===== config.mk =====
export PLATFORM = ihp-sg13g2
export DESIGN_NAME = memory_arbiter
export DESIGN_NICKNAME = d
export VERILOG_FILES = /design/src/rtl/memory_arbiter.sv
export SDC_FILE = /design/constraint.sdc
export NUM_CORES = 1
export LEC_CHECK = 0
export BUFFER_PORTS_ARGS = -buffer_cell sg13g2_buf_4
export CAP_MARGIN = 30
export CORE_ASPECT_RATIO = 0.7
export CORE_UTILIZATION = 45
export CTS_BUF_LIST = sg13g2_buf_16
export DETAILED_ROUTE_END_ITERATION = 8
export PLACE_DENSITY = 0.82
export SETUP_SLACK_MARGIN = 0.3
export SYNTH_ARGS = -nofsm -noshare
export SYNTH_HDL_FRONTEND = slang
export SYNTH_SLANG_ARGS = --single-unit

===== constraint.sdc =====
create_clock -name clock -period 2.2 [get_ports clock]
set_input_delay 0.22 -clock clock [delete_from_list [all_inputs] [get_ports clock]]
set_output_delay 0.22 -clock clock [all_outputs]
set_load 0.05 [all_outputs]

===== src/rtl/memory_arbiter.sv =====
// ---------------------------------------------------------------------------
// memory_arbiter
//
// Shares the CPU's single external memory port between the instruction fetch
// requester and the data load/store requester. One transaction is granted at
// a time. When both requesters ask in the same cycle, the grant alternates
// (round-robin). A grant is held until the memory completes the transaction
// or the watchdog gives up on it. Completion, error and read data go back to
// the granted requester only.
//
// Ports:
//   clock, reset               rising-edge clock, asynchronous active-high reset
//   instruction_request        fetch request, held until ready/error
//   instruction_address        fetch address
//   instruction_ready/_error   one-cycle completion / watchdog-abort pulses
//   instruction_data           fetched word, valid with instruction_ready
//   data_request               load/store request, held until ready/error
//   data_write                 1 = store, 0 = load
//   data_address               load/store address
//   data_write_data            store data
//   data_byte_enable           store byte lanes
//   data_ready/_error          one-cycle completion / watchdog-abort pulses
//   data_read_data             load result, valid with data_ready
//   memory_request             transaction active on the memory port
//   memory_write               store when high
//   memory_address             latched address
//   memory_write_data          latched store data
//   memory_byte_enable         latched lanes, all ones for fetches and loads
//   memory_ready               memory completes the transaction this cycle
//   memory_read_data           read data, valid with memory_ready
// ---------------------------------------------------------------------------
module memory_arbiter #(
    parameter int ADDRESS_WIDTH  = 32,
    parameter int DATA_WIDTH     = 32,
    parameter int TIMEOUT_CYCLES = 255
) (
    input  logic                      clock,
    input  logic                      reset,

    input  logic                      instruction_request,
    input  logic [ADDRESS_WIDTH-1:0]  instruction_address,
    output logic                      instruction_ready,
    output logic                      instruction_error,
    output logic [DATA_WIDTH-1:0]     instruction_data,

    input  logic                      data_request,
    input  logic                      data_write,
    input  logic [ADDRESS_WIDTH-1:0]  data_address,
    input  logic [DATA_WIDTH-1:0]     data_write_data,
    input  logic [DATA_WIDTH/8-1:0]   data_byte_enable,
    output logic                      data_ready,
    output logic                      data_error,
    output logic [DATA_WIDTH-1:0]     data_read_data,

    output logic                      memory_request,
    output logic                      memory_write,
    output logic [ADDRESS_WIDTH-1:0]  memory_address,
    output logic [DATA_WIDTH-1:0]     memory_write_data,
    output logic [DATA_WIDTH/8-1:0]   memory_byte_enable,
    input  logic                      memory_ready,
    input  logic [DATA_WIDTH-1:0]     memory_read_data
);

    localparam int BYTE_WIDTH  = DATA_WIDTH / 8;
    localparam bit WATCHDOG_ON = (TIMEOUT_CYCLES > 0);
    // The counter only ever has to reach TIMEOUT_CYCLES, never wrap past it.
    localparam int COUNT_WIDTH = WATCHDOG_ON ? $clog2(TIMEOUT_CYCLES + 1) : 1;
    localparam logic [COUNT_WIDTH-1:0] TIMEOUT_LIMIT = COUNT_WIDTH'(TIMEOUT_CYCLES);
    localparam logic [COUNT_WIDTH-1:0] COUNT_ONE     = COUNT_WIDTH'(1);

    typedef enum logic [1:0] {
        IDLE,
        BUSY_INSTRUCTION,
        BUSY_DATA
    } state_t;

    typedef enum logic {
        GRANT_INSTRUCTION,
        GRANT_DATA
    } grant_t;

    state_t                  state;
    grant_t                  last_grant;
    logic [COUNT_WIDTH-1:0]  watchdog_count;

    logic busy;
    logic timed_out;
    logic grant_data;
    logic grant_instruction;

    // Arbitration and watchdog decisions. Data wins a tie whenever the
    // previous grant went to instruction fetch, and vice versa. A timeout is
    // only declared when memory_ready is absent, so a completion arriving on
    // the final allowed cycle is still honoured.
    always_comb begin
        busy              = (state != IDLE);
        timed_out         = WATCHDOG_ON && busy && !memory_ready &&
                            (watchdog_count == TIMEOUT_LIMIT);
        grant_data        = data_request &&
                            (!instruction_request || (last_grant == GRANT_INSTRUCTION));
        grant_instruction = instruction_request && !grant_data;
    end

    // Completion and abort pulses are steered to the owner of the current
    // grant. Read data is passed straight through to both requesters; only
    // the one seeing a ready pulse treats it as valid.
    always_comb begin
        instruction_ready = (state == BUSY_INSTRUCTION) && memory_ready;
        instruction_error = (state == BUSY_INSTRUCTION) && timed_out;
        data_ready        = (state == BUSY_DATA) && memory_ready;
        data_error        = (state == BUSY_DATA) && timed_out;
        instruction_data  = memory_read_data;
        data_read_data    = memory_read_data;
    end

    // Arbiter state machine. The request fields are captured once at grant
    // time into the memory_* registers and held there for the whole
    // transaction, so requesters need not keep them stable for the memory.
    // Leaving a busy state always passes through IDLE for one cycle, which
    // gives the finished requester time to drop its request before the next
    // arbitration.
    always_ff @(posedge clock or posedge reset) begin
        if (reset) begin
            state              <= IDLE;
            last_grant         <= GRANT_INSTRUCTION;
            watchdog_count     <= '0;
            memory_request     <= 1'b0;
            memory_write       <= 1'b0;
            memory_address     <= '0;
            memory_write_data  <= '0;
            memory_byte_enable <= '0;
        end else begin
            case (state)
                IDLE: begin
                    watchdog_count <= '0;
                    if (grant_data) begin
                        memory_request     <= 1'b1;
                        memory_write       <= data_write;
                        memory_address     <= data_address;
                        memory_write_data  <= data_write_data;
                        // Loads read whole words; lane selection is a store concern.
                        memory_byte_enable <= data_write ? data_byte_enable : {BYTE_WIDTH{1'b1}};
                        last_grant         <= GRANT_DATA;
                        state              <= BUSY_DATA;
                    end else if (grant_instruction) begin
                        memory_request     <= 1'b1;
                        memory_write       <= 1'b0;
                        memory_address     <= instruction_address;
                        memory_write_data  <= '0;
                        memory_byte_enable <= {BYTE_WIDTH{1'b1}};
                        last_grant         <= GRANT_INSTRUCTION;
                        state              <= BUSY_INSTRUCTION;
                    end
                end

                BUSY_INSTRUCTION,
                BUSY_DATA: begin
                    if (memory_ready || timed_out) begin
                        memory_request <= 1'b0;
                        watchdog_count <= '0;
                        state          <= IDLE;
                    end else if (WATCHDOG_ON) begin
                        watchdog_count <= watchdog_count + COUNT_ONE;
                    end
                end

                default: begin
                    memory_request <= 1'b0;
                    watchdog_count <= '0;
                    state          <= IDLE;
                end
            endcase
        end
    end

endmodule

===== ihp-sg13g2_excerpts/config.mk =====
# Some lines of ihp-sg13g2/config.mk
# A value set with ?= is a default, which the design's own settings replace.
export DONT_USE_CELLS += \
sg13g2_lgcp_1 \
sg13g2_sighold \
sg13g2_slgcp_1 \
sg13g2_dfrbp_2
export CORE_MARGIN ?= 17.5
export PLACE_DENSITY ?= 0.65
export MIN_ROUTING_LAYER    ?= Metal2
export MAX_ROUTING_LAYER    ?= Metal5

===== ihp-sg13g2_excerpts/tech.lef =====
# Some lines of ihp-sg13g2/lef/sg13g2_tech.lef
LAYER Metal1
  TYPE ROUTING ;
  DIRECTION HORIZONTAL ;
  PITCH 0.42 ;
  WIDTH 0.16 ;
END Metal1
LAYER Metal2
  TYPE ROUTING ;
  DIRECTION VERTICAL ;
  PITCH 0.48 ;
  WIDTH 0.20 ;
END Metal2
LAYER Metal3
  TYPE ROUTING ;
  DIRECTION HORIZONTAL ;
  PITCH 0.42 ;
  WIDTH 0.20 ;
END Metal3
LAYER Metal4
  TYPE ROUTING ;
  DIRECTION VERTICAL ;
  PITCH 0.48 ;
  WIDTH 0.20 ;
END Metal4
LAYER Metal5
  TYPE ROUTING ;
  DIRECTION HORIZONTAL ;
  PITCH 0.42 ;
  WIDTH 0.20 ;
END Metal5
# Some lines of ihp-sg13g2/lef/sg13g2_stdcell.lef
SITE CoreSite
  CLASS CORE ;
  SIZE 0.48 BY 3.78 ;
END CoreSite

===== ihp-sg13g2_excerpts/setRC.tcl =====
# Some lines of ihp-sg13g2/setRC.tcl
# kohm/um and pF/um, for estimates until the routed wires are extracted.
set_layer_rc -layer Metal2 -resistance 2.53519E-03 -capacitance 1.69121E-04
set_layer_rc -layer Metal3 -resistance 1.54329E-03 -capacitance 1.82832E-04
set_layer_rc -layer Metal4 -resistance 6.31424E-04 -capacitance 1.66454E-04
set_layer_rc -layer Metal5 -resistance 6.84051E-04 -capacitance 8.57431E-05
set_wire_rc -signal -resistance 2.07259E-03 -capacitance 1.73072E-04
set_wire_rc -clock -resistance 2.48603E-03 -capacitance 1.44812E-04

===== ihp-sg13g2_excerpts/cells.lib =====
/* Excerpt of the cell library that the flow read, with its values unchanged. Cells: for some kinds
   of gate, the type with the most total area after synthesis of run 1. Some cells of the worst
   setup path after synthesis of run 1 are included. Some of that path's arcs have their delay
   table, with only the index points near the path's slews and loads. Other cells, attributes and
   tables are omitted. */
/* ihp-sg13g2/lib/sg13g2_stdcell_typ_1p20V_25C.lib */
library (sg13g2_stdcell_typ_1p20V_25C) {
  delay_model : table_lookup;
  capacitive_load_unit (1,pf);
  leakage_power_unit : "1pW";
  time_unit : "1ns";
  voltage_unit : "1V";
  nom_temperature : 25;
  nom_voltage : 1.2;
  operating_conditions (sg13g2_stdcell_typ_1p20V_25C) {
    process : 1;
    temperature : 25;
    voltage : 1.2;
  }
  lu_table_template (TIMING_DELAY_7x7ds1) {
    variable_1 : input_net_transition;
    variable_2 : total_output_net_capacitance;
  }
  cell (sg13g2_buf_1) {
    area : 7.2576;
    cell_leakage_power : 110.317;
    pin (X) {
      direction : "output";
      function : "A";
    }
    pin (A) {
      direction : "input";
      capacitance : 0.00226339;
      rise_capacitance : 0.00229273;
      fall_capacitance : 0.00223405;
    }
  }
  cell (sg13g2_dfrbpq_1) {
    area : 48.9888;
    cell_leakage_power : 510.516;
    pin (Q) {
      direction : "output";
      function : "IQ";
      timing () {
        related_pin : "CLK";
        timing_sense : non_unate;
        timing_type : rising_edge;
        cell_rise (TIMING_DELAY_7x7ds1) {
          index_1 ("0.0186, 0.0966");
          index_2 ("0.001, 0.0234");
          values ( \
            "0.156312, 0.221556", \
            "0.193883, 0.259702" \
          );
        }
      }
    }
    pin (CLK) {
      direction : "input";
      capacitance : 0.00276968;
      rise_capacitance : 0.00296935;
      fall_capacitance : 0.00253673;
    }
    pin (D) {
      direction : "input";
      capacitance : 0.00141962;
      rise_capacitance : 0.00140953;
      fall_capacitance : 0.00142972;
    }
    pin (RESET_B) {
      direction : "input";
      capacitance : 0.00508666;
      rise_capacitance : 0.00509659;
      fall_capacitance : 0.00507838;
    }
    ff (IQ,IQN) {
      clear : "RESET_B'";
      clocked_on : "CLK";
      next_state : "D";
    }
  }
  cell (sg13g2_nand4_1) {
    area : 10.8864;
    cell_leakage_power : 91.5718;
    pin (Y) {
      direction : "output";
      function : "!(A*B*C*D)";
      timing () {
        related_pin : "B";
        timing_sense : negative_unate;
        timing_type : combinational;
        cell_fall (TIMING_DELAY_7x7ds1) {
          index_1 ("0.0186, 0.0966, 0.174");
          index_2 ("0.001, 0.0234");
          values ( \
            "0.0712232, 0.249198", \
            "0.0971045, 0.281225", \
            "0.115536, 0.311595" \
          );
        }
      }
    }
    pin (A) {
      direction : "input";
      capacitance : 0.00287103;
      rise_capacitance : 0.00290247;
      fall_capacitance : 0.00283958;
    }
    pin (B) {
      direction : "input";
      capacitance : 0.00301034;
      rise_capacitance : 0.00310698;
      fall_capacitance : 0.00291369;
    }
    pin (C) {
      direction : "input";
      capacitance : 0.00302907;
      rise_capacitance : 0.00313842;
      fall_capacitance : 0.00291972;
    }
    pin (D) {
      direction : "input";
      capacitance : 0.00299934;
      rise_capacitance : 0.00312127;
      fall_capacitance : 0.00287742;
    }
  }
  cell (sg13g2_nor4_1) {
    area : 10.8864;
    pin (Y) {
      direction : "output";
      function : "!(A+B+C+D)";
      timing () {
        related_pin : "C";
        timing_sense : negative_unate;
        timing_type : combinational;
        cell_rise (TIMING_DELAY_7x7ds1) {
          index_1 ("0.0186, 0.0966, 0.174");
          index_2 ("0.039, 0.0648, 0.108");
          values ( \
            "0.54786, 0.850522, 1.35733", \
            "0.574334, 0.877756, 1.38513", \
            "0.598958, 0.902999, 1.41077" \
          );
        }
      }
    }
    pin (A) {
      direction : "input";
      capacitance : 0.00298675;
      rise_capacitance : 0.0029524;
      fall_capacitance : 0.00302109;
    }
    pin (B) {
      direction : "input";
      capacitance : 0.003003;
      rise_capacitance : 0.00299387;
      fall_capacitance : 0.00301212;
    }
    pin (C) {
      direction : "input";
      capacitance : 0.00297233;
      rise_capacitance : 0.00298617;
      fall_capacitance : 0.00295848;
    }
    pin (D) {
      direction : "input";
      capacitance : 0.00283259;
      rise_capacitance : 0.00292446;
      fall_capacitance : 0.00274073;
    }
  }
  cell (sg13g2_o21ai_1) {
    area : 9.072;
    cell_leakage_power : 126.64;
    pin (Y) {
      direction : "output";
      function : "!((A1+A2)*B1)";
    }
    pin (A1) {
      direction : "input";
      capacitance : 0.00337155;
      rise_capacitance : 0.00346418;
      fall_capacitance : 0.00327892;
    }
    pin (A2) {
      direction : "input";
      capacitance : 0.0033406;
      rise_capacitance : 0.00352754;
      fall_capacitance : 0.00315366;
    }
    pin (B1) {
      direction : "input";
      capacitance : 0.00320963;
      rise_capacitance : 0.00329962;
      fall_capacitance : 0.00311964;
    }
  }
  cell (sg13g2_or2_1) {
    area : 9.072;
    pin (X) {
      direction : "output";
      function : "(A+B)";
      timing () {
        related_pin : "A";
        timing_sense : positive_unate;
        timing_type : combinational;
        cell_fall (TIMING_DELAY_7x7ds1) {
          index_1 ("0.174, 0.3294, 0.6408");
          index_2 ("0.001, 0.0234, 0.039");
          values ( \
            "0.142595, 0.209748, 0.246085", \
            "0.172335, 0.242905, 0.279786", \
            "0.213307, 0.291009, 0.328787" \
          );
        }
      }
    }
    pin (A) {
      direction : "input";
      capacitance : 0.00246875;
      rise_capacitance : 0.0024593;
      fall_capacitance : 0.00247819;
    }
    pin (B) {
      direction : "input";
      capacitance : 0.00229712;
      rise_capacitance : 0.00234896;
      fall_capacitance : 0.00224527;
    }
  }
}

After elaboration in Yosys (flattened, before gate mapping)
Index checks and enable logic that the tools add are counted.

cells by class
  $add $sub $neg = 1
  equality and inequality tests = 5
  mux-type cells = 20
  bitwise logic cells = 1
  reductions and logical operators = 19

operator list
  kind                                           number
  two-way mux 32 bit                             4
  two-way mux 8 bit                              2
  two-way mux 4 bit                              3
  adder 8 x 1 -> 8 bit, second input constant    1
  == test 8 bit, second input constant           1
  logical AND 1 bit                              8
  two-way mux 1 bit                              6
  two-way mux 2 bit                              3
  case mux 2 bit (2 select lines)                1
  AND reduction 2 bit                            2
  nonzero test 2 bit                             2
  zero test 1 bit                                3
  inequality test 3 bit, second input constant   1
  == test 2 x 1 -> 1 bit, second input constant  1
  == test 2 bit, second input constant           1
  zero test 2 bit                                1
  logical OR 1 bit                               2
  inequality test 2 bit, second input constant   1
  case mux 1 bit (2 select lines)                1
  OR reduction 2 bit                             1
  NOT 1 bit                                      1

word-level totals
  register bits = 81
  input port bits = 138
  output and inout port bits = 138
  word-level logic and storage cells = 54

Logic depth before layout (Yosys ltp)
Gate-level depths: netlist of run 1.

  depth after elaboration = 8
  depth in mapped cells = 6
  gate-level depth less buffers = 3

Least setup slack after synthesis of run 1
Ideal clock, no wire load.

  kind = register to output
  from = reg watchdog_count[0]
  to = out data_error
  data arrival time = 1.281 ns
  required time = 1.980 ns
  path slack = 0.699 ns
  cell stages (with the launch flop) = 4
  buffers on the path = 0
  cell sequence = dfrbpq_1 nand4_1 or2_1 nor4_1

on the way
  longest elaborated chain between the ends = 3

ends and longest elaborated chain
  what                      line  text
  start: declaration        84    logic [COUNT_WIDTH-1:0] watchdog_count;
  start signal: assignment  163   watchdog_count <= watchdog_count + COUNT_ONE;
  == test 8 bit             98    (watchdog_count == TIMEOUT_LIMIT);
  logical AND 1 bit         97    timed_out = WATCHDOG_ON && busy && !memory_ready &&
  logical AND 1 bit         111   data_error = (state == BUSY_DATA) && timed_out;
  end: declaration          52    output logic data_error,

Every way passes these cells.

Worst setup path in the final report of run 1
Ends and elaborated chain as after synthesis.

The excerpt's cells in the synthesized netlist of run 1
cells by type
  cell                           number  area of all instances (um^2)
  dfrbpq_1                       81      3968.1
  o21ai_1                        101     916.3
  nand4_1                        65      707.6
  buf_1                          82      595.1
  nor4_1                         2       21.8
  or2_1                          2       18.1
  types not in the excerpt (19)  148     1269.9
  total                          481     7496.9

Worst setup path after synthesis of run 1, arc by arc
Ideal clock, no wire load.

start of the path
  kind = register to output
  clock arrival at the launching flip-flop = 0.0000 ns

arcs
  cell      timing arc  edges       slew at the input (ns)  output load (pF)  cell delay (ns)  output arrival (ns)
  dfrbpq_1  CLK->Q      rise->rise  0.0000                  0.0200            0.2025           0.2025
  nand4_1   B->Y        rise->fall  0.0900                  0.0172            0.2274           0.4299
  or2_1     A->X        fall->fall  0.2218                  0.0059            0.1667           0.5966
  nor4_1    C->Y        fall->rise  0.0403                  0.0500            0.6844           1.2809

end of the path
  data arrival time = 1.2809 ns
  required time = 1.9800 ns
  path slack = 0.6991 ns

==> metrics, run 1 <==
status=finished with violations; failing checks=max-fanout violations; DR vias=4,088; Synth area leaders=dfrbpq_1 53%, o21ai_1 12%, nand4_1 9.4%, buf_1 7.9%, nand3_1 4.2%; Final Cell Area=0.0106 mm2; top-count cell post-synth=o21ai_1; post-CTS sizing=0; Worst path slowest cell=nand4_1; Layout area overhead=41.6%; num rows=28; CTS root buffer=buf_16; grt ovf=0; worst min-delay path class=input pin to flop; CP Buf/Inv Count=1; Tot GR Track Use=9.89%; clock network power share=21.4%; first-pass GRT wire length=30,300 um; sequential share of the synthesized area=52.9%; sw frac=34.5%; number of synthesized register bits=81; max-cap violation count=0; synthesized cell area=0.00750 mm2; type of origin of the critical path=flop; critical path's largest stage delay=300 ps; Initial Util=46.1%; I/O Buffers=179; DIE AREA=0.0271 mm2; synth unique cells=25; Crit Path Max Fanout=6; hold bufs inserted after CTS=0; fin crit share=68.3%; clk slew on worst S/H paths=20 ps; HPWL Detailed=16,700 um; Num CTS Buffers=17; Slew @ Worst Pin=299 ps; die height=143 um; Cell Chain, Critical Path=nand4_1, or2_1, nor4_1, buf_4; Mapped Avg Cell Area=15.6 um2; Longest Clk Path Bufs=2; DR vias/cell=6.25; Seq pwr share=40.9%; vias in the first global route=4,259; pins over their fanout limit=1; DP Area=0.00977 mm2; CTS tree=built; RSZ-0062 raised after global routing=false; Worst EP required=1980 ps; antenna-violating nets left=0; largest net degree at the start of global routing=17; Final min period=1500 ps; initial antenna violation count=0; Setup Fix Bufs, Post-CTS=0; cell taking the most area after synthesis=dfrbpq_1; ys flop type=dfrbpq_1; Core ar.=0.0163 mm2; Post-synth top cells=101 x o21ai_1, 82 x buf_1, 81 x dfrbpq_1; internal power=4.97 mW; # diodes=0; # DRC=0; f_max=0.666 GHz; clock tree sinks=81; Pre-Repair DR Iteration Count=5; share of layout cells above drive strength 1=31.7%; final hold violations=0; Slew headroom=88.1%; Logic pwr share=37.7%; Fin Setup TNS=0 ps; gpl congestion=0.589; NetSw=2.61 mW; H-tree lvl count=4; Layout Skew=5.18 ps; power per cell area=714 mW/mm2; routed len/inst=30.5 um; maximum vdd drop=9.55 mV; cell count after synthesis=481; area share of the largest cell type after synthesis=52.9%; Nets=779; 1st-iter DRT viols=306; Chip Width=189 um; max-slew violations=0; warnings from Yosys=1; well-tap cell count=0; Syn Nets=619; worst setup path class=flop to output port; Worst-Skew Late Latency=210 ps; Worst path top cell family by delay=simple AND/OR/NAND/NOR gates; io pins=276; Crit. End Element=output port; Worst EP arrival=1280 ps; final setup fails=0; LEAKAGE=447 nW; wirelength, routed=20,000 um
-- routing by layer --
layer   GRT usage (%)  routed length, um
Metal5         0.0515                 24
Metal4          0.345                523
Metal3           16.2               9250
Metal2           24.0              10200
-- area by class of cell --
cell class	count	area, um2
fillers	799	5640
flip-flops and latches	81	3970
repair buffers	247	3100
multi-input cells	251	2460
clock buffers	17	771
inverters	43	234
clock inverters	15	81.6
-- stage by stage --
step,std cells,worst slack [ps],hold slack (ps),utilization [%],power [mW]
2_1_floorplan,481,368,283,-,4.92
3_3_place_gp,622,922,285,60.1,5.86
3_5_place_dp,622,802,288,60.1,5.96
4_1_cts,654,690,169,65.3,7.60
5_1_grt,654,577,169,65.3,7.88
6_report,654,698,185,65.3,7.58
-- worst register-to-register path, stage by stage, from the launching register on --
cell and delay (ps):
dfrbpq_1 210, nor2_2 140, nand3_1 270, buf_1 200, buf_1 180, o21ai_1 140
-- logic make-up after synthesis --
group	after synthesis	synth area share, %
flops	81	52.9
buf+inv	149	14.3
xor+xnor	4	0.774
compound gates	115	14.3
simple gates	132	17.8
-- state kept, by name, indices dropped and copies added (netlist names) --
signal,flops
last_grant,1
memory_address,32
memory_byte_enable,4
memory_request,1
memory_write,1
memory_write_data,32
state,2
watchdog_count,8
-- final timing paths --
kind / slack, ps / cells past startpoint / endpoint / startpoint
max reg2reg: 920 / 5 / memory_write_data[11]$_DFFE_PP0P_ / state[0]$_DFFE_PP0P_
min reg2reg: 290 / 2 / memory_write_data[10]$_DFFE_PP0P_ / memory_write_data[10]$_DFFE_PP0P_
min: 180 / 3 / memory_write_data[21]$_DFFE_PP0P_ / data_write_data[21]
max in group asynchronous: 1190 / 5 / memory_write_data[30]$_DFFE_PP0P_ / reset
min in group asynchronous: 380 / 2 / memory_write_data[20]$_DFFE_PP0P_ / reset
max: 700 / 4 / data_error / watchdog_count[0]$_DFF_PP0_
-- cell usage in the layout, fill, tap and decap left out --
cell type  instances
a21o_1             4
a21oi_1            5
a221oi_1           1
a22oi_1            4
and3_1             2
and4_1             2
buf_1             62
buf_16            17
buf_2              6
buf_4            179
dfrbpq_1          81
inv_1             58
nand2_1            3
nand2_2            1
nand2b_1           4
nand3_1           35
nand3b_1           1
nand4_1           65
nor2_1            11
nor2_2             2
nor4_1             2
o21ai_1          101
or2_1              2
or3_2              2
xnor2_1            2
xor2_1             2
-- power by group through the flow --
| stage | combinational [mW] | clock [mW] | sequential (mW) |
|---|---|---|---|
| floorplan | 0.975 | 0 | 3.95 |
| global placement | 2.77 | 0 | 3.09 |
| detailed placement | 2.85 | 0 | 3.11 |
| CTS | 2.86 | 1.64 | 3.10 |
| global route | 3.03 | 1.71 | 3.14 |
| finish | 2.85 | 1.63 | 3.10 |
No activity file was read; power rests on OpenSTA's default activity.
==> run 2, diff against run 1 <==
==> constraint.sdc (replaced) <==
create_clock -name clock -period 1.4 [get_ports clock]
set_input_delay 0.14 -clock clock [delete_from_list [all_inputs] [get_ports clock]]
set_output_delay 0.14 -clock clock [all_outputs]
set_load 0.05 [all_outputs]
==> run 2 against run 1 <==
Net effect: sequential power is 56% higher; largest cell class unchanged; largest power group unchanged; sequential share of layout area is 0.54 points lower; combinational power is 62% higher; non-clock buffer count is 12 higher; critical endpoint unchanged; die area stayed put; the flow still finishes with violations (max-fanout violations); count of clock-buffer cells in the layout stayed put.
==> metrics, run 2 (synthesis results as in run 1) <==
Chip Width=189 um (unchanged); # DRC=0 (unchanged); critical path's largest stage delay=190 ps (-110 ps); H-tree lvl count=4 (unchanged); share of layout cells above drive strength 1=34.2% (+2.6 points); max-slew violations=0 (unchanged); CTS tree=built; Slew @ Worst Pin=241 ps (-58.2 ps); CTS root buffer=buf_16; type of origin of the critical path=flop; grt ovf=0 (unchanged); worst min-delay path class=input pin to flop; io pins=276 (unchanged); Multi-input gate area=0.00249 mm2 (+1.2%); DR vias=4,223 (+3.3%); wirelength, routed=20,100 um (+0.83%); Worst EP arrival=1050 ps (-230 ps); num rows=28 (unchanged); commonest non-fill, non-tap cell in the layout=buf_4; Nets=791 (+1.5%); DR vias/cell=6.34 (+1.4%); Num CTS Buffers=17 (unchanged); Hold EP=memory_write_data[2]$_DFFE_PP0P_; routed len/inst=30.2 um (-0.99%); FF-to-FF path depth=5 (unchanged); I/O Buffers=179 (unchanged); register area=0.00398 mm2 (+0.23%); Hold Path Origin=data_write_data[2]; Pre-Repair DR Iteration Count=4 (-1); Top Registers=memory_address (32), memory_write_data (32), watchdog_count (8); first-pass GRT wire length=30,300 um (about the same); well-tap cell count=0 (unchanged); Worst path top cell family by delay=simple AND/OR/NAND/NOR gates; Worst EP required=1260 ps (-720 ps); Crit Path Max Fanout=2 (-4); max-cap violation count=0 (unchanged); fin crit share=85.2%; antenna-violating nets left=0 (unchanged); Cell Chain, Critical Path=nand4_1, or2_1, nor4_2, buf_8; status=finished with violations; clk slew on worst S/H paths=20 ps (about the same); Worst path slowest cell=dfrbpq_2; LEAKAGE=442 nW (-1.3%); vias in the first global route=4,341 (+1.9%); hold path depth=3 (unchanged); Core ar.=0.0163 mm2 (unchanged); RSZ-0062 raised after global routing=true; initial antenna violation count=0 (unchanged); worst setup path class=flop to output port; f_max=0.838 GHz; leading cell types in the layout, fill and taps excluded=180 x buf_4, 101 x o21ai_1, 76 x dfrbpq_1, 65 x nand4_1, 63 x buf_1; # diodes=0 (unchanged); maximum vdd drop=14.7 mV (+53%); largest net degree at the start of global routing=17 (unchanged); flop2flop setup slack=350 ps (-570 ps); Tot Pwr=12.0 mW (+59%); Fin Setup TNS=0 ps (unchanged); clock tree sinks=81 (unchanged); Fin Hold WS=98.3 ps (-86.6 ps); fillcell total=779 (-2.5%); Longest Clk Path Bufs=2 (unchanged); Slew headroom=90.4% (+2.3 points); Final min period=1190 ps; RR Endpoint=memory_address[18]$_DFFE_PP0P_; final hold violations=0 (unchanged); final setup fails=0 (unchanged); CP Buf/Inv Count=1 (unchanged); Initial Util=46.1% (unchanged); Layout area overhead=44.0%; gpl congestion=0.568 (-3.5%); pins over their fanout limit=1 (unchanged); Layout Skew=6.53 ps (+1.35 ps); DIE AREA=0.0271 mm2 (unchanged); HPWL Detailed=16,300 um (-2.2%); Crit. End Element=output port; power per cell area=1120 mW/mm2 (+56%); 1st-iter DRT viols=285 (-6.9%); Worst-Skew Late Latency=220 ps (about the same); worst reg2reg path startpoint=state[0]$_DFFE_PP0P_; Tot GR Track Use=9.93% (+0.044 points); failing checks=max-fanout violations; die height=143 um (unchanged)
-- run 2: cell count changes in the layout (fill, tap and decap cells not counted), moves of 2 or more --
cell,previous run,this run
buf_2,6,14
dfrbpq_1,81,76
dfrbpq_2,0,5
buf_8,0,2
nor4_1,2,0
nor4_2,0,2
-- run 2: metrics by stage --
step | util [%] | worst slack [ps] | cells | area [um2]
final | 66.4 | 207 | 666 | 10800
after global routing | 66.4 | 131 | 666 | 10800
after CTS | 66.2 | 227 | 665 | 10800
after detailed placement | 60.6 | 286 | 630 | 9860
after global placement | 60.6 | 347 | 630 | 9860
after floorplan | - | 265 | 481 | 7530
-- run 2: how the worst max path moves through the flow --
stage                                startpoint                       endpoint  depth (start not counted)
floorplan           watchdog_count[2]$_DFF_PP0_                     data_error                          3
finish              watchdog_count[3]$_DFF_PP0_                     data_error                          4
global route        watchdog_count[2]$_DFF_PP0_                     data_error                          4
CTS                 watchdog_count[3]$_DFF_PP0_                     data_error                          4
detailed placement         state[0]$_DFFE_PP0P_  memory_address[6]$_DFFE_PP0P_                          6
global placement           state[0]$_DFFE_PP0P_  memory_address[7]$_DFFE_PP0P_                          6
-- run 2: routing by layer --
metal   global-route usage (%)  wire length [um]  vias up
Metal5                       0                81        -
Metal4                   0.311               752        8
Metal3                    16.7              9730      160
Metal2                    23.7              9570     2005
Metal1                       -                 -     2050
-- run 2: layout make-up --
type	instances	share of cell area, %
sequential	81	36.8
timing repair buffer	259	30.0
multi-input combinational	251	23.1
clock buffer	17	7.14
inverter	43	2.18
clock inverter	15	0.756
-- run 2: tightest hold or removal path: cells and delay by family --
kind                   cells  cell delay (ps)
AOI/OAI and AO/OA          1               50
buffers and inverters      2               90
-- run 2: power breakdown --
| group | total (mW) | switching, mW | internal [mW] |
|---|---|---|---|
| logic | 4.63 | 2.95 | 1.67 |
| clock network | 2.57 | 0.787 | 1.78 |
| registers | 4.85 | 0.392 | 4.46 |
| total | 12.0 | 4.13 | 7.91 |
-- run 2: timing repair --
| item | CTS | global route |
|---|---|---|
| gates cloned | 0 | 0 |
| hold buffers | 0 | 0 |
| resized for setup | 6 | 13 |
| hold endpoints to repair | 0 | 0 |
| endpoints found under the setup margin | 7 | 52 |
| setup buffers | 3 | 1 |
| pin swaps | 3 | 0 |
==> run 3, diff against run 2 <==
--- a/config.mk
+++ b/config.mk
@@ -7,7 +7,7 @@
 export LEC_CHECK = 0
 export BUFFER_PORTS_ARGS = -buffer_cell sg13g2_buf_4
 export CAP_MARGIN = 30
-export CORE_ASPECT_RATIO = 0.7
+export CORE_ASPECT_RATIO = 1.1
 export CORE_UTILIZATION = 45
 export CTS_BUF_LIST = sg13g2_buf_16
 export DETAILED_ROUTE_END_ITERATION = 8
==> run 3 against run 2 <==
Net effect: the run still ends with max-fanout violations unresolved; global-route usage down 0.41 points; clock skew up 3.0 ps; core utilization up 0.11 points; fmax up 2.1%; critical endpoint is now instruction_error.
==> metrics, run 3 (synthesis results as in run 1) <==
status=finished with violations; failing checks=max-fanout violations; fin crit share=83.5% (-1.7 points); Initial Util=46.3% (+0.18 points); DP Area=0.00982 mm2 (-0.35%); worst setup path class=flop to output port; clk slew on worst S/H paths=20 ps (about the same); Fin Setup TNS=0 ps (unchanged); final hold violations=0 (unchanged); share of layout cells above drive strength 1=34.4% (+0.15 points); routed len/inst=29.1 um (-3.8%); commonest non-fill, non-tap cell in the layout=buf_4; largest net degree at the start of global routing=17 (unchanged); initial antenna violation count=0 (unchanged); # diodes=0 (unchanged); Slew headroom=89.9% (-0.48 points); well-tap cell count=0 (unchanged); Worst path slowest cell=dfrbpq_2; max-cap violation count=0 (unchanged); Layout area overhead=43.7%; Final min period=1170 ps (-24.1 ps); RSZ-0062 raised after global routing=true; Nets=788 (-0.38%); vias in the first global route=4,123 (-5.0%); final setup fails=0 (unchanged); DR vias/cell=6.14 (-3.2%); hold bufs inserted after CTS=0 (unchanged); antenna-violating nets left=0 (unchanged); num rows=35 (+25%); worst min-delay path class=input pin to flop; grt ovf=0 (unchanged); Layout Skew=9.53 ps (+3.01 ps); io pins=276 (unchanged); Final Cell Area=0.0108 mm2 (-0.22%); maximum vdd drop=13.2 mV (-9.8%); Worst EP required=1260 ps (about the same); Slew @ Worst Pin=253 ps (+12.1 ps); DIE AREA=0.0269 mm2 (-0.50%); first-pass GRT wire length=29,000 um (-4.2%); Fin Hold WS=98.3 ps (+0.00380 ps); Crit. End Element=output port; slack of the critical path=231 ps (+24.1 ps); Crit Path Max Fanout=2 (unchanged); 1st-iter DRT viols=335 (+18%); wirelength, routed=19,300 um (-4.2%); Longest Clk Path Bufs=2 (unchanged); die height=170 um (+19%); max-slew violations=0 (unchanged); Worst EP arrival=1030 ps (-20 ps); Num CTS Buffers=17 (unchanged); H-tree lvl count=4 (unchanged); LEAKAGE=447 nW (+1.3%); gpl congestion=0.550 (-3.2%); dpl ws=288 ps (+2.10 ps); HPWL Detailed=15,700 um (-3.7%); f_max=0.856 GHz (+2.1%); Worst-Skew Late Latency=210 ps (about the same); Tot GR Track Use=9.52% (-0.41 points); power per cell area=1110 mW/mm2 (-0.66%); Core ar.=0.0162 mm2 (-0.39%); CTS tree=built; critical path's largest stage delay=180 ps (about the same); Top Registers=memory_address (32), memory_write_data (32), watchdog_count (8); Final Util=66.5% (+0.11 points); pins over their fanout limit=1 (unchanged); Chip Width=158 um (-16%); I/O Buffers=179 (unchanged); clock tree sinks=81 (unchanged); Pre-Repair DR Iteration Count=5 (+1); # DRC=0 (unchanged); DR vias=4,068 (-3.7%); Cell Chain, Critical Path=nand4_1, or2_1, nor4_2, buf_8; leading cell types in the layout, fill and taps excluded=180 x buf_4, 101 x o21ai_1, 77 x dfrbpq_1, 65 x nand4_1, 59 x buf_1; type of origin of the critical path=flop; CTS root buffer=buf_16
## run 3: critical path: cells and delay by family, from the launching register on
| kind | cells | cell delay [ps] |
|---|---|---|
| buffers and inverters | 1 | 140 |
| flip-flops | 1 | 180 |
| AND/OR/NAND/NOR | 3 | 500 |
## run 3: per-layer routing
layer / vias up / wire (um) / global-route usage (%)
Metal1: 2048 / - / -
Metal2: 1854 / 10100 / 24.2
Metal3: 164 / 8480 / 14.5
Metal4: 2 / 690 / 0.382
Metal5: - / 1 / 0
## run 3: path summary, 6_finish.rpt
path	to	start	cells past startpoint	slack, ps
setup reg to reg	memory_address[26]$_DFFE_PP0P_	last_grant$_DFFE_PP0P_	5	350
setup / recovery	instruction_error	watchdog_count[3]$_DFF_PP0_	4	230
max in group asynchronous	memory_address[6]$_DFFE_PP0P_	reset	4	730
hold / removal	memory_write_data[24]$_DFFE_PP0P_	data_write_data[24]	3	100
min in group asynchronous	memory_write_data[26]$_DFFE_PP0P_	reset	2	200
hold reg to reg	memory_write_data[17]$_DFFE_PP0P_	memory_write_data[17]$_DFFE_PP0P_	2	290
## run 3: repair_timing
item                                    in CTS  in global routing
pin swaps                                    4                  2
setup buffers                                5                  1
resized for setup                            3                 13
endpoints found under the setup margin       4                 54
## run 3: metrics by stage
| stage | power (mW) | instances |
|---|---|---|
| detailed placement | 9.30 | 625 |
| CTS | 11.9 | 662 |
| finish | 11.9 | 663 |
| global route | 12.4 | 663 |
| global placement | 9.17 | 625 |
| floorplan | 7.73 | 481 |
## run 3: layout make-up
cell class | instances | area [um2]
timing repair buffer | 256 | 3220
clock inverter | 15 | 81.6
fill | 735 | 5420
sequential | 81 | 3980
inverter | 43 | 236
multi-input combinational | 251 | 2490
clock buffer | 17 | 771
## run 3: where the power goes
| part | switching, mW | internal, mW |
|---|---|---|
| Sequential | 0.392 | 4.46 |
| Combinational | 2.91 | 1.63 |
| Clock | 0.766 | 1.78 |
